==> src/rtl/adder_pkg.sv <==
// Shared defaults for the pipelined parallel-prefix adder stages
// (pre-processing, prefix and sum stages all import these).
package adder_pkg;
  localparam int ADDER_N          = 7;
  localparam int ADDER_PREFIX_LAT = 2;
  localparam int ADDER_CNT_W      = 16;
endpackage

==> src/rtl/adder_delay_line.sv <==
// Generic async-reset shift register: DEPTH stages of WIDTH bits, shifting
// every cycle with no stall; o_data is the oldest stage.
module adder_delay_line #(
  parameter int WIDTH = 9,
  parameter int DEPTH = 2
) (
  input  logic             clk,
  input  logic             reset,
  input  logic [WIDTH-1:0] i_data,
  output logic [WIDTH-1:0] o_data
);

  logic [WIDTH-1:0] r_stage [DEPTH];

  // Shift register; reset clears every stage so nothing in flight survives
  always_ff @(posedge clk or posedge reset) begin
    if (reset) begin
      for (int i = 0; i < DEPTH; i++) begin
        r_stage[i] <= '0;
      end
    end else begin
      r_stage[0] <= i_data;
      for (int i = 1; i < DEPTH; i++) begin
        r_stage[i] <= r_stage[i-1];
      end
    end
  end

  assign o_data = r_stage[DEPTH-1];

endmodule

==> src/rtl/adder_sum_stage.sv <==
// Sum stage of the pipelined prefix adder: aligns half-sums/carry-in with the
// prefix result, forms carries and registers sum/cout/valid. Option: ADDER_SUM_OVF_EN.
module adder_sum_stage
  import adder_pkg::*;
#(
  parameter int N          = ADDER_N,
  parameter int PREFIX_LAT = ADDER_PREFIX_LAT,
  parameter int CNT_W      = ADDER_CNT_W
) (
  input  logic             clk,
  input  logic             reset,
  input  logic             in_valid,
  input  logic [N-1:0]     p_in,
  input  logic             cin,
  input  logic [N-1:0]     g_grp,
  input  logic [N-1:0]     p_grp,
  output logic [N-1:0]     sum,
  output logic             cout,
  output logic             out_ovf,
  output logic             out_valid,
  output logic [CNT_W-1:0] res_cnt
);

  logic [N+1:0]     w_tail;
  logic             w_tail_valid;
  logic [N-1:0]     w_tail_p;
  logic             w_tail_cin;
  logic [N:0]       w_carry;
  logic [N-1:0]     w_sum_d;

  logic [N-1:0]     r_sum;
  logic             r_cout;
  logic             r_valid;
  logic [CNT_W-1:0] r_cnt;

  adder_delay_line #(
    .WIDTH (N + 2),
    .DEPTH (PREFIX_LAT)
  ) u_delay (
    .clk    (clk),
    .reset  (reset),
    .i_data ({in_valid, p_in, cin}),
    .o_data (w_tail)
  );

  assign {w_tail_valid, w_tail_p, w_tail_cin} = w_tail;

  // Group terms are the cin=0 view, so cin is folded in through P here.
  assign w_carry = {g_grp | (p_grp & {N{w_tail_cin}}), w_tail_cin};
  assign w_sum_d = w_tail_p ^ w_carry[N-1:0];

  // Output register: load on a valid tail, otherwise hold data and drop valid
  always_ff @(posedge clk or posedge reset) begin
    if (reset) begin
      r_sum   <= '0;
      r_cout  <= 1'b0;
      r_valid <= 1'b0;
      r_cnt   <= '0;
    end else if (w_tail_valid) begin
      r_sum   <= w_sum_d;
      r_cout  <= w_carry[N];
      r_valid <= 1'b1;
      r_cnt   <= r_cnt + CNT_W'(1);
    end else begin
      r_valid <= 1'b0;
    end
  end

`ifdef ADDER_SUM_OVF_EN
  logic r_ovf;

  // Signed overflow: carry into and out of the sign bit disagree
  always_ff @(posedge clk or posedge reset) begin
    if (reset) begin
      r_ovf <= 1'b0;
    end else if (w_tail_valid) begin
      r_ovf <= w_carry[N] ^ w_carry[N-1];
    end else begin
      r_ovf <= r_ovf;
    end
  end

  assign out_ovf = r_ovf;
`else
  assign out_ovf = 1'b0;
`endif

  assign sum       = r_sum;
  assign cout      = r_cout;
  assign out_valid = r_valid;
  assign res_cnt   = r_cnt;

endmodule

==> config.mk <==
export PLATFORM = ihp-sg13g2
export DESIGN_NAME = adder_sum_stage
export DESIGN_NICKNAME = d
export VERILOG_FILES = /design/src/rtl/adder_pkg.sv /design/src/rtl/adder_delay_line.sv /design/src/rtl/adder_sum_stage.sv
export SDC_FILE = /design/constraint.sdc
export NUM_CORES = 1
export LEC_CHECK = 0
export ABC_AREA = 1
export BUFFER_PORTS_ARGS = -buffer_cell sg13g2_buf_4
export CAP_MARGIN = 40
export CORE_ASPECT_RATIO = 1.1
export CORE_UTILIZATION = 55
export DETAILED_ROUTE_END_ITERATION = 6
export MAX_ROUTING_LAYER = Metal4
export PLACE_DENSITY_LB_ADDON = 0.3
export SLEW_MARGIN = 20
export SYNTH_ARGS = -nofsm -noshare
export SYNTH_HDL_FRONTEND = slang
export SYNTH_HIERARCHICAL = 1
export SYNTH_SLANG_ARGS = --single-unit
==> constraint.sdc <==
create_clock -name clk -period 3.35 [get_ports clk]
set_clock_uncertainty 0.1 [all_clocks]
set_input_delay 0.67 -clock clk [delete_from_list [all_inputs] [get_ports clk]]
set_output_delay 0.67 -clock clk [all_outputs]
set_load 0.05 [all_outputs]
==> impl_metrics.json, run 1 <==
{
  "metal4RoutedLength_um": 13,
  "max_stage_delay_ps": 240,
  "startpoint": "reset",
  "die_w_um": 105,
  "die_h_um": 112,
  "p_int_uw": 954,
  "clockPowerShare": 0.170,
  "share_comb_of_total_power": 0.181,
  "dieArea_mm2": 0.0118,
  "power_mw": 1.23,
  "tns_ps": 0,
  "grt_pass1_vias": 1124,
  "cp_top_family": "buffers and inverters",
  "wl_metal2_um": 2590,
  "outcome": "finished clean",
  "fanout_violations": 0,
  "setup_viol": 0,
  "hold_slack_ps": 96.0,
  "clkLatencyLatePin_ps": 220,
  "root_buffer": "buf_4",
  "worstPathRequired_ps": 3290,
  "via_per_inst": 5.16,
  "fin_crit_ps": 1600,
  "grt_max_degree": 9,
  "power_leakage_nw": 123,
  "grt_usage": 0.0797,
  "num_rows": 20,
  "nets": 219,
  "io_buffers": 49,
  "pwr_density_cell_mw_per_mm2": 322,
  "drt_first_iter_violations": 34,
  "path_cells": "buf_4, inv_1, buf_1, buf_1, buf_1",
  "drcViolationCount": 0,
  "crit_top_cell": "buf_1",
  "core-area_mm2": 0.00530,
  "cp.arrival_ps": 1540,
  "worstHoldStart": "u_delay/r_stage[13]$_DFF_PP0_",
  "critPathLaunchType": "input pin",
  "place_congestion": 0.628,
  "clkSinkCount": 43,
  "seqPwrFrac": 0.649,
  "drive_gt1_frac": 0.330,
  "postCtsHoldBufs": 0,
  "firstDrtPassIters": 4,
  "cts_resized": 0,
  "ant_nets": 0,
  "synth.avg_cell_area_um2": 21.6,
  "place_hpwl_um": 3560,
  "initial_core_util": 0.565,
  "slew_violations": 0,
  "grt-ovfl-total": 0,
  "drt-total-wl_um": 4380,
  "clockBufferDepth": 2,
  "tap_cells": 0,
  "netSwitchingFraction": 0.222,
  "hold_class": "flop to flop",
  "critical_path_buf_inv_count": 5,
  "yosysSeqAreaShare": 0.703,
  "diodes": 0,
  "avgRoutedWirePerCell_um": 22.2,
  "synth_cells": 139,
  "period_share": 0.476,
  "num_vias": 1017,
  "area_growth_pct": 27.3,
  "critPathMaxFanout": 8,
  "io_pins": 51,
  "drv.max_cap_violation_count": 0,
  "hold_violations": 0,
  "yosysWarnings": 4,
  "syn-num-nets": 164,
  "setup.worst_path.end_class": "async pin",
  "switchingPower_uw": 272,
  "utilization": 0.720,
  "grt_pass1_wl_um": 7230,
  "cts_tree": "built",
  "htree_levels": 3,
  "wl_metal3_um": 1780,
  "antenna_found_initial": 0,
  "slowest_stage": "buf_1",
  "ir_worst_vdd_v": 0.00152,
  "yosys.cell_types.count": 19,
  "netlist_area_mm2": 0.00300,
  "cts_setup_buffers": 0,
  "clk_pin_slew_ps": 40,
  "tightest_slew_ps": 219,
  "max_freq_mhz": 627,
  "cts_buffers": 9,
  "r2r-start": "res_cnt[1]$_DFFE_PP0P_",
  "rsz0062_at_grt": "false",
  "critPathKind": "input pin to async pin",
  "max-slew-margin-rel": 0.912,
  "synth_seq_cells": 43,
  "dr.max_layer_used": "Metal4"
}
==> through the flow <==
step / setup slack, ps / instance area (um^2) / std cells
after floorplan: 1940 / 3000 / 139
after global routing: 1690 / 3810 / 197
after detailed placement: 1520 / 3650 / 183
after global placement: 1550 / 3650 / 183
after CTS: 1750 / 3810 / 197
final: 1750 / 3810 / 197
==> state kept, by name (all words and copies together), names as in the netlist <==
name and cells:
res_cnt 16, u_delay/o_data 9, u_delay/r_stage 9, sum 7, cout 1, out_valid 1
==> logic make-up after synthesis <==
| logic type | Yosys count | share of synthesized area |
|---|---|---|
| flops | 43 | 0.703 |
| simple gates | 38 | 0.106 |
| other cells | 1 | 0.00242 |
| xor+xnor | 15 | 0.0727 |
| buf+inv | 21 | 0.0521 |
| compound gates | 21 | 0.0636 |
==> final cells by class <==
class	count	area [um^2]
clock inverters	5	27.2
flip-flops and latches	43	2110
clock buffers	9	131
repair buffers	57	769
inverters	8	45.4
tie cells	1	7.26
fillers	225	1490
multi-input cells	74	726
==> power groups by stage <==
stage / Sequential (mW) / Clock [mW] / Combinational, mW
2_1_floorplan: 0.878 / 0 / 0.0542
3_3_place_gp: 0.801 / 0 / 0.220
3_5_place_dp: 0.803 / 0 / 0.224
4_1_cts: 0.797 / 0.214 / 0.225
5_1_grt: 0.801 / 0.234 / 0.236
6_report: 0.796 / 0.208 / 0.221
==> cell usage in the layout (no fill, tap or decap), types with 5 or more instances in the layout <==
cell type / instances
buf_1: 8
nand2_1: 11
xor2_1: 10
inv_1: 12
dfrbpq_1: 43
a21oi_1: 19
nor2_1: 14
buf_4: 58
xnor2_1: 5
==> path summary, 6_finish.rpt <==
check	slack, ps	endpoint	depth (start not counted)
worst min register to register	100	u_delay/o_data[4]$_DFF_PP0_	0
max in group clk	1960	res_cnt[13]	1
worst max register to register	2020	res_cnt[14]$_DFFE_PP0P_	6
worst max-delay path	1750	res_cnt[2]$_DFFE_PP0P_	5
worst min-delay path	100	u_delay/o_data[4]$_DFF_PP0_	0
min in group asynchronous	590	u_delay/r_stage[17]$_DFF_PP0_	2
==> synth_stat cells <==
cell,count,area [um^2]
inv_1,7,38.1
nor2_2,3,32.7
inv_2,1,7.26
buf_8,1,23.6
nand2_2,2,21.8
o21ai_1,2,18.1
xor2_1,10,145
xnor2_1,5,72.6
tielo,1,7.26
dfrbpq_1,43,2110
nand2_1,11,79.8
nor2b_1,3,27.2
buf_1,12,87.1
and2_1,1,9.07
nor2_1,14,102
nand4_1,1,10.9
nand3_1,2,18.1
a21oi_1,19,172
nor3_2,1,16.3
==> routing by layer <==
metal,GRT usage,vias up
Metal1,-,581
Metal2,0.152,432
Metal3,0.0854,4
Metal4,0,0
Metal5,-,-
Power figures use the tool's default switching activity.
==> inputs of run 2 (changes only) <==
--- a/config.mk
+++ b/config.mk
@@ -5,11 +5,11 @@
 export SDC_FILE = /design/constraint.sdc
 export NUM_CORES = 1
 export LEC_CHECK = 0
-export ABC_AREA = 1
+export ABC_AREA = 0
 export BUFFER_PORTS_ARGS = -buffer_cell sg13g2_buf_4
 export CAP_MARGIN = 40
 export CORE_ASPECT_RATIO = 1.1
-export CORE_UTILIZATION = 55
+export CORE_UTILIZATION = 51
 export DETAILED_ROUTE_END_ITERATION = 6
 export MAX_ROUTING_LAYER = Metal4
 export PLACE_DENSITY_LB_ADDON = 0.3
==> constraint.sdc (replaced) <==
create_clock -name clk -period 1.6 [get_ports clk]
set_clock_uncertainty 0.1 [all_clocks]
set_input_delay 0.32 -clock clk [delete_from_list [all_inputs] [get_ports clk]]
set_output_delay 0.32 -clock clk [all_outputs]
set_load 0.05 [all_outputs]
==> impl_metrics.json, run 2 <==
{
  "grt_max_degree": 9,
  "netlist_area_mm2": 0.00305,
  "yosys.cell_types.count": 17,
  "drive_gt1_frac": 0.321,
  "wl_metal2_um": 2800,
  "outcome": "finished clean",
  "largest_register_ffs": 16,
  "synth_cells": 129,
  "path_cells": "nand4_1, nor4_1, xor2_1",
  "ant_nets": 0,
  "num_vias": 1063,
  "clkSinkCount": 43,
  "hold_violations": 0,
  "stdcell_area_mm2": 0.00387,
  "fin_crit_ps": 1230,
  "synth_top_flop_cell": "dfrbpq_1",
  "clk_pin_slew_ps": 40,
  "ir_worst_vdd_v": 0.00305,
  "yosysTopAreaCellShare": 0.690,
  "yosysWarnings": 4,
  "pre_cts_ws_ps": 372,
  "max-slew-margin-rel": 0.852,
  "mostFrequentLayoutCells": "buf_4, dfrbpq_1, xnor2_1, xor2_1",
  "hold_slack_ps": 84.3,
  "via_per_inst": 5.68,
  "tightest_slew_ps": 371,
  "synthMostInstantiatedCell": "dfrbpq_1",
  "multi_input_area_um2": 793,
  "grt-ovfl-total": 0,
  "nFillCells": 253,
  "critPathLaunchType": "flop",
  "synth.avg_cell_area_um2": 23.7,
  "grt_pass1_wl_um": 7630,
  "drt_first_iter_violations": 62,
  "dieArea_mm2": 0.0126,
  "synth_top_area_cell": "dfrbpq_1",
  "io_pins": 51,
  "worstPathRequired_ps": 1600,
  "root_buffer": "buf_4",
  "drcViolationCount": 0,
  "max_freq_mhz": 812,
  "synth.area.top_cells": "dfrbpq_1, xnor2_1, xor2_1",
  "final_common_cell": "buf_4",
  "cts_tree": "built",
  "slew_violations": 0,
  "firstDrtPassIters": 4,
  "cp.arrival_ps": 1230,
  "cp_top_family": "simple AND/OR/NAND/NOR gates",
  "num_rows": 21,
  "die_h_um": 116,
  "synthTopCellsByCount": "dfrbpq_1, xnor2_1, buf_1, xor2_1, a21oi_1",
  "area_growth_pct": 26.8,
  "syn-num-nets": 154,
  "seq_area_mm2": 0.00211,
  "setup_viol": 0,
  "io_buffers": 49,
  "diodes": 0,
  "wl_metal3_um": 1950,
  "slowest_stage": "nand4_1",
  "metal4RoutedLength_um": 96,
  "dp_cells": 173,
  "die_w_um": 109,
  "initial_core_util": 0.523,
  "critPathKind": "flop to flop",
  "setup.worst_path.end_class": "flop",
  "post_dp_cell_area_mm2": 0.00371,
  "avgRoutedWirePerCell_um": 25.9,
  "critPathMaxFanout": 8,
  "tns_ps": 0,
  "instances_no_fill": 187,
  "power_leakage_nw": 155,
  "clockBufferDepth": 2,
  "grt_usage": 0.0797,
  "place_hpwl_um": 3810,
  "hold_class": "input pin to flop",
  "pwr_density_cell_mw_per_mm2": 676,
  "max_stage_delay_ps": 350,
  "setup_slack_ps": 368,
  "htree_levels": 3,
  "cts_setup_buffers": 0,
  "grt_pass1_vias": 1106,
  "antenna_found_initial": 0,
  "cts_resized": 0,
  "period_share": 0.770,
  "drv.max_cap_violation_count": 0,
  "power_mw": 2.62,
  "yosysSeqAreaShare": 0.690,
  "drt-total-wl_um": 4840,
  "utilization": 0.664,
  "critical_path_buf_inv_count": 0,
  "tap_cells": 0,
  "rsz0062_at_grt": "false",
  "place_congestion": 0.606,
  "postCtsHoldBufs": 0,
  "clkLatencyLatePin_ps": 220,
  "core-area_mm2": 0.00583,
  "nets": 209,
  "synth_seq_cells": 43,
  "fanout_violations": 0,
  "cts_buffers": 9
}
-- run 2: changes by cell type after synthesis, moves of 5 or more --
cell and change:
nand4_1 +5, nand2_1 -7, a21oi_1 -10, mux2_1 +6, xnor2_1 +8, nor4_1 +8
nor2_1 -11
-- run 2: kinds of logic after synthesis --
| family | count (synthesis) | synth area share |
|---|---|---|
| flip-flops | 43 | 0.690 |
| buffers and inverters | 19 | 0.0476 |
| AO/OA/AOI/OAI | 9 | 0.0268 |
| AND/OR/NAND/NOR | 28 | 0.0880 |
| multiplexers | 6 | 0.0357 |
| XOR/XNOR | 23 | 0.109 |
| other | 1 | 0.00238 |
-- run 2: path summary, 6_finish.rpt --
check                      cells after the start  slack [ps]                          start                       endpoint
max                                            3         370         res_cnt[5]$_DFFE_PP0P_        res_cnt[15]$_DFFE_PP0P_
min                                            1          80                        p_in[3]  u_delay/r_stage[13]$_DFF_PP0_
max reg2reg                                    3         370         res_cnt[5]$_DFFE_PP0P_        res_cnt[15]$_DFFE_PP0P_
min reg2reg                                    0          90  u_delay/r_stage[11]$_DFF_PP0_    u_delay/o_data[2]$_DFF_PP0_
max in group asynchronous                      3         770                          reset        res_cnt[12]$_DFFE_PP0P_
min in group asynchronous                      2         240                          reset    u_delay/o_data[4]$_DFF_PP0_
-- run 2: per-layer routing --
metal	part of all wire	global-route usage	vias to the layer above
Metal5	0	-	-
Metal4	0.020	0.000379	0
Metal3	0.40	0.0792	18
Metal2	0.58	0.160	472
Metal1	-	-	573
-- run 2: area by class of cell --
| type | count | area share |
|---|---|---|
| tie | 1 | 0.00188 |
| inverter | 5 | 0.00750 |
| clock inverter | 5 | 0.00703 |
| clock buffer | 9 | 0.0338 |
| multi-input combinational | 66 | 0.205 |
| sequential | 43 | 0.544 |
| timing repair buffer | 58 | 0.201 |
-- run 2: power by group --
group | internal [mW] | switching (mW) | total (mW)
Clock | 0.216 | 0.229 | 0.445
Combinational | 0.197 | 0.292 | 0.489
Sequential | 1.60 | 0.0851 | 1.68
Total | 2.01 | 0.607 | 2.62
==> inputs of run 3 (changes only) <==
--- a/config.mk
+++ b/config.mk
@@ -9,7 +9,7 @@
 export BUFFER_PORTS_ARGS = -buffer_cell sg13g2_buf_4
 export CAP_MARGIN = 40
 export CORE_ASPECT_RATIO = 1.1
-export CORE_UTILIZATION = 51
+export CORE_UTILIZATION = 46
 export DETAILED_ROUTE_END_ITERATION = 6
 export MAX_ROUTING_LAYER = Metal4
 export PLACE_DENSITY_LB_ADDON = 0.3
==> constraint.sdc (replaced) <==
create_clock -name clk -period 1 [get_ports clk]
set_clock_uncertainty 0.1 [all_clocks]
set_input_delay 0.2 -clock clk [delete_from_list [all_inputs] [get_ports clk]]
set_output_delay 0.2 -clock clk [all_outputs]
set_load 0.05 [all_outputs]
==> impl_metrics.json, run 3 (synthesized netlist as in run 2, its figures left out) <==
{
  "max-slew-margin-rel": 0.910,
  "wl_metal2_um": 3230,
  "htree_levels": 3,
  "clkSinkCount": 43,
  "outcome": "finished, violations left",
  "grt_pass1_vias": 1152,
  "cts_buffers": 9,
  "antenna_found_initial": 0,
  "dp_cells": 179,
  "power_leakage_nw": 171,
  "num_vias": 1145,
  "grt-ovfl-total": 0,
  "ant_nets": 0,
  "fin_crit_ps": 1020,
  "nets": 234,
  "rsz0062_at_grt": "true",
  "cp.arrival_ps": 1010,
  "clkLatencyLatePin_ps": 220,
  "critPathKind": "flop to flop",
  "num_rows": 22,
  "place_hpwl_um": 3900,
  "worstPathRequired_ps": 990,
  "post_dp_cell_area_mm2": 0.00379,
  "hold_violations": 0,
  "die_w_um": 113,
  "ir_worst_vdd_v": 0.00801,
  "via_per_inst": 5.35,
  "tightest_slew_ps": 225,
  "diodes": 0,
  "metal4RoutedLength_um": 25,
  "grt_pass1_wl_um": 7680,
  "drt_first_iter_violations": 45,
  "critPathLaunchType": "flop",
  "setup.worst_path.end_class": "flop",
  "drt-total-wl_um": 5270,
  "wl_metal3_um": 2020,
  "core-area_mm2": 0.00643,
  "dieArea_mm2": 0.0136,
  "place_congestion": 0.606,
  "dr.max_layer_used": "Metal4",
  "area_growth_pct": 41.4,
  "io_pins": 51,
  "tap_cells": 0,
  "initial_core_util": 0.475,
  "power_mw": 4.41,
  "cts_tree": "built",
  "grt_usage": 0.0755,
  "period_share": 1.02,
  "final_common_cell": "buf_4",
  "pwr_density_cell_mw_per_mm2": 1020,
  "die_h_um": 120,
  "drive_gt1_frac": 0.435,
  "clockBufferDepth": 2,
  "tns_ps": -31.1,
  "stdcell_area_mm2": 0.00432,
  "setup_viol": 3,
  "utilization": 0.672,
  "max_freq_mhz": 984,
  "critPathMaxFanout": 8,
  "fanout_violations": 0,
  "mostFrequentLayoutCells": "buf_4, dfrbpq_1, buf_1, dfrbpq_2, xnor2_1",
  "drcViolationCount": 0,
  "firstDrtPassIters": 4,
  "grt_max_degree": 9,
  "setup_slack_ps": -16.1,
  "failed_checks": "negative setup slack",
  "drv.max_cap_violation_count": 0,
  "root_buffer": "buf_4",
  "hold_class": "input pin to flop",
  "io_buffers": 49,
  "slew_violations": 0,
  "clk_pin_slew_ps": 40,
  "instances_no_fill": 214,
  "avgRoutedWirePerCell_um": 24.6,
  "largest_register_ffs": 16
}
run 3: timing repair:
action,in CTS,in global routing
endpoints found under the hold margin,9,0
endpoints found under the setup margin,5,20
resized for setup,0,18
setup buffers,1,9
hold buffers,9,0
pin swaps,1,6
run 3: through the flow:
| step | worst slack (ps) | hold WS (ps) |
|---|---|---|
| detailed placement | -1.34 | 84.2 |
| global route | -79.8 | 59.5 |
| CTS | -15.3 | 60.6 |
| floorplan | -25.3 | 83.6 |
| finish | -16.1 | 68.5 |
| global placement | 27.1 | 83.8 |
run 3: power by group:
group	switching (mW)	internal (mW)	total (mW)
clock network	0.374	0.368	0.741
logic	0.547	0.430	0.977
registers	0.117	2.58	2.70
total	1.04	3.38	4.41
run 3: final timing paths:
check,from,slack (ps),to,cells past startpoint
setup / recovery,u_delay/o_data[8]$_DFF_PP0_,-20,res_cnt[10]$_DFFE_PP0P_,4
min in group asynchronous,reset,90,u_delay/o_data[5]$_DFF_PP0_,2
setup reg to reg,u_delay/o_data[8]$_DFF_PP0_,-20,res_cnt[10]$_DFFE_PP0P_,4
max in group asynchronous,reset,370,sum[6]$_DFFE_PP0P_,3
hold reg to reg,u_delay/r_stage[12]$_DFF_PP0_,90,u_delay/o_data[3]$_DFF_PP0_,0
hold / removal,g_grp[6],70,cout$_DFFE_PP0P_,3
run 3: final cells by class:
type | instances | area (um^2)
Sequential cell | 43 | 2130
Inverter | 5 | 29.0
Timing Repair Buffer | 83 | 1090
Clock buffer | 11 | 145
Fill cell | 279 | 2110
Multi-Input combinational cell | 66 | 891
Tie cell | 1 | 7.26
Clock inverter | 5 | 27.2
run 3: critical path: stages (launching register included):
cell      delay [ps]
dfrbpq_2         210
nand3_1          160
buf_8            130
nor4_2           150
xor2_1           140
run 3: metal layers:
layer   GRT usage  up-vias
Metal4          0        0
Metal5          -        -
Metal3     0.0766       10
Metal2      0.150      507
Metal1          -      628
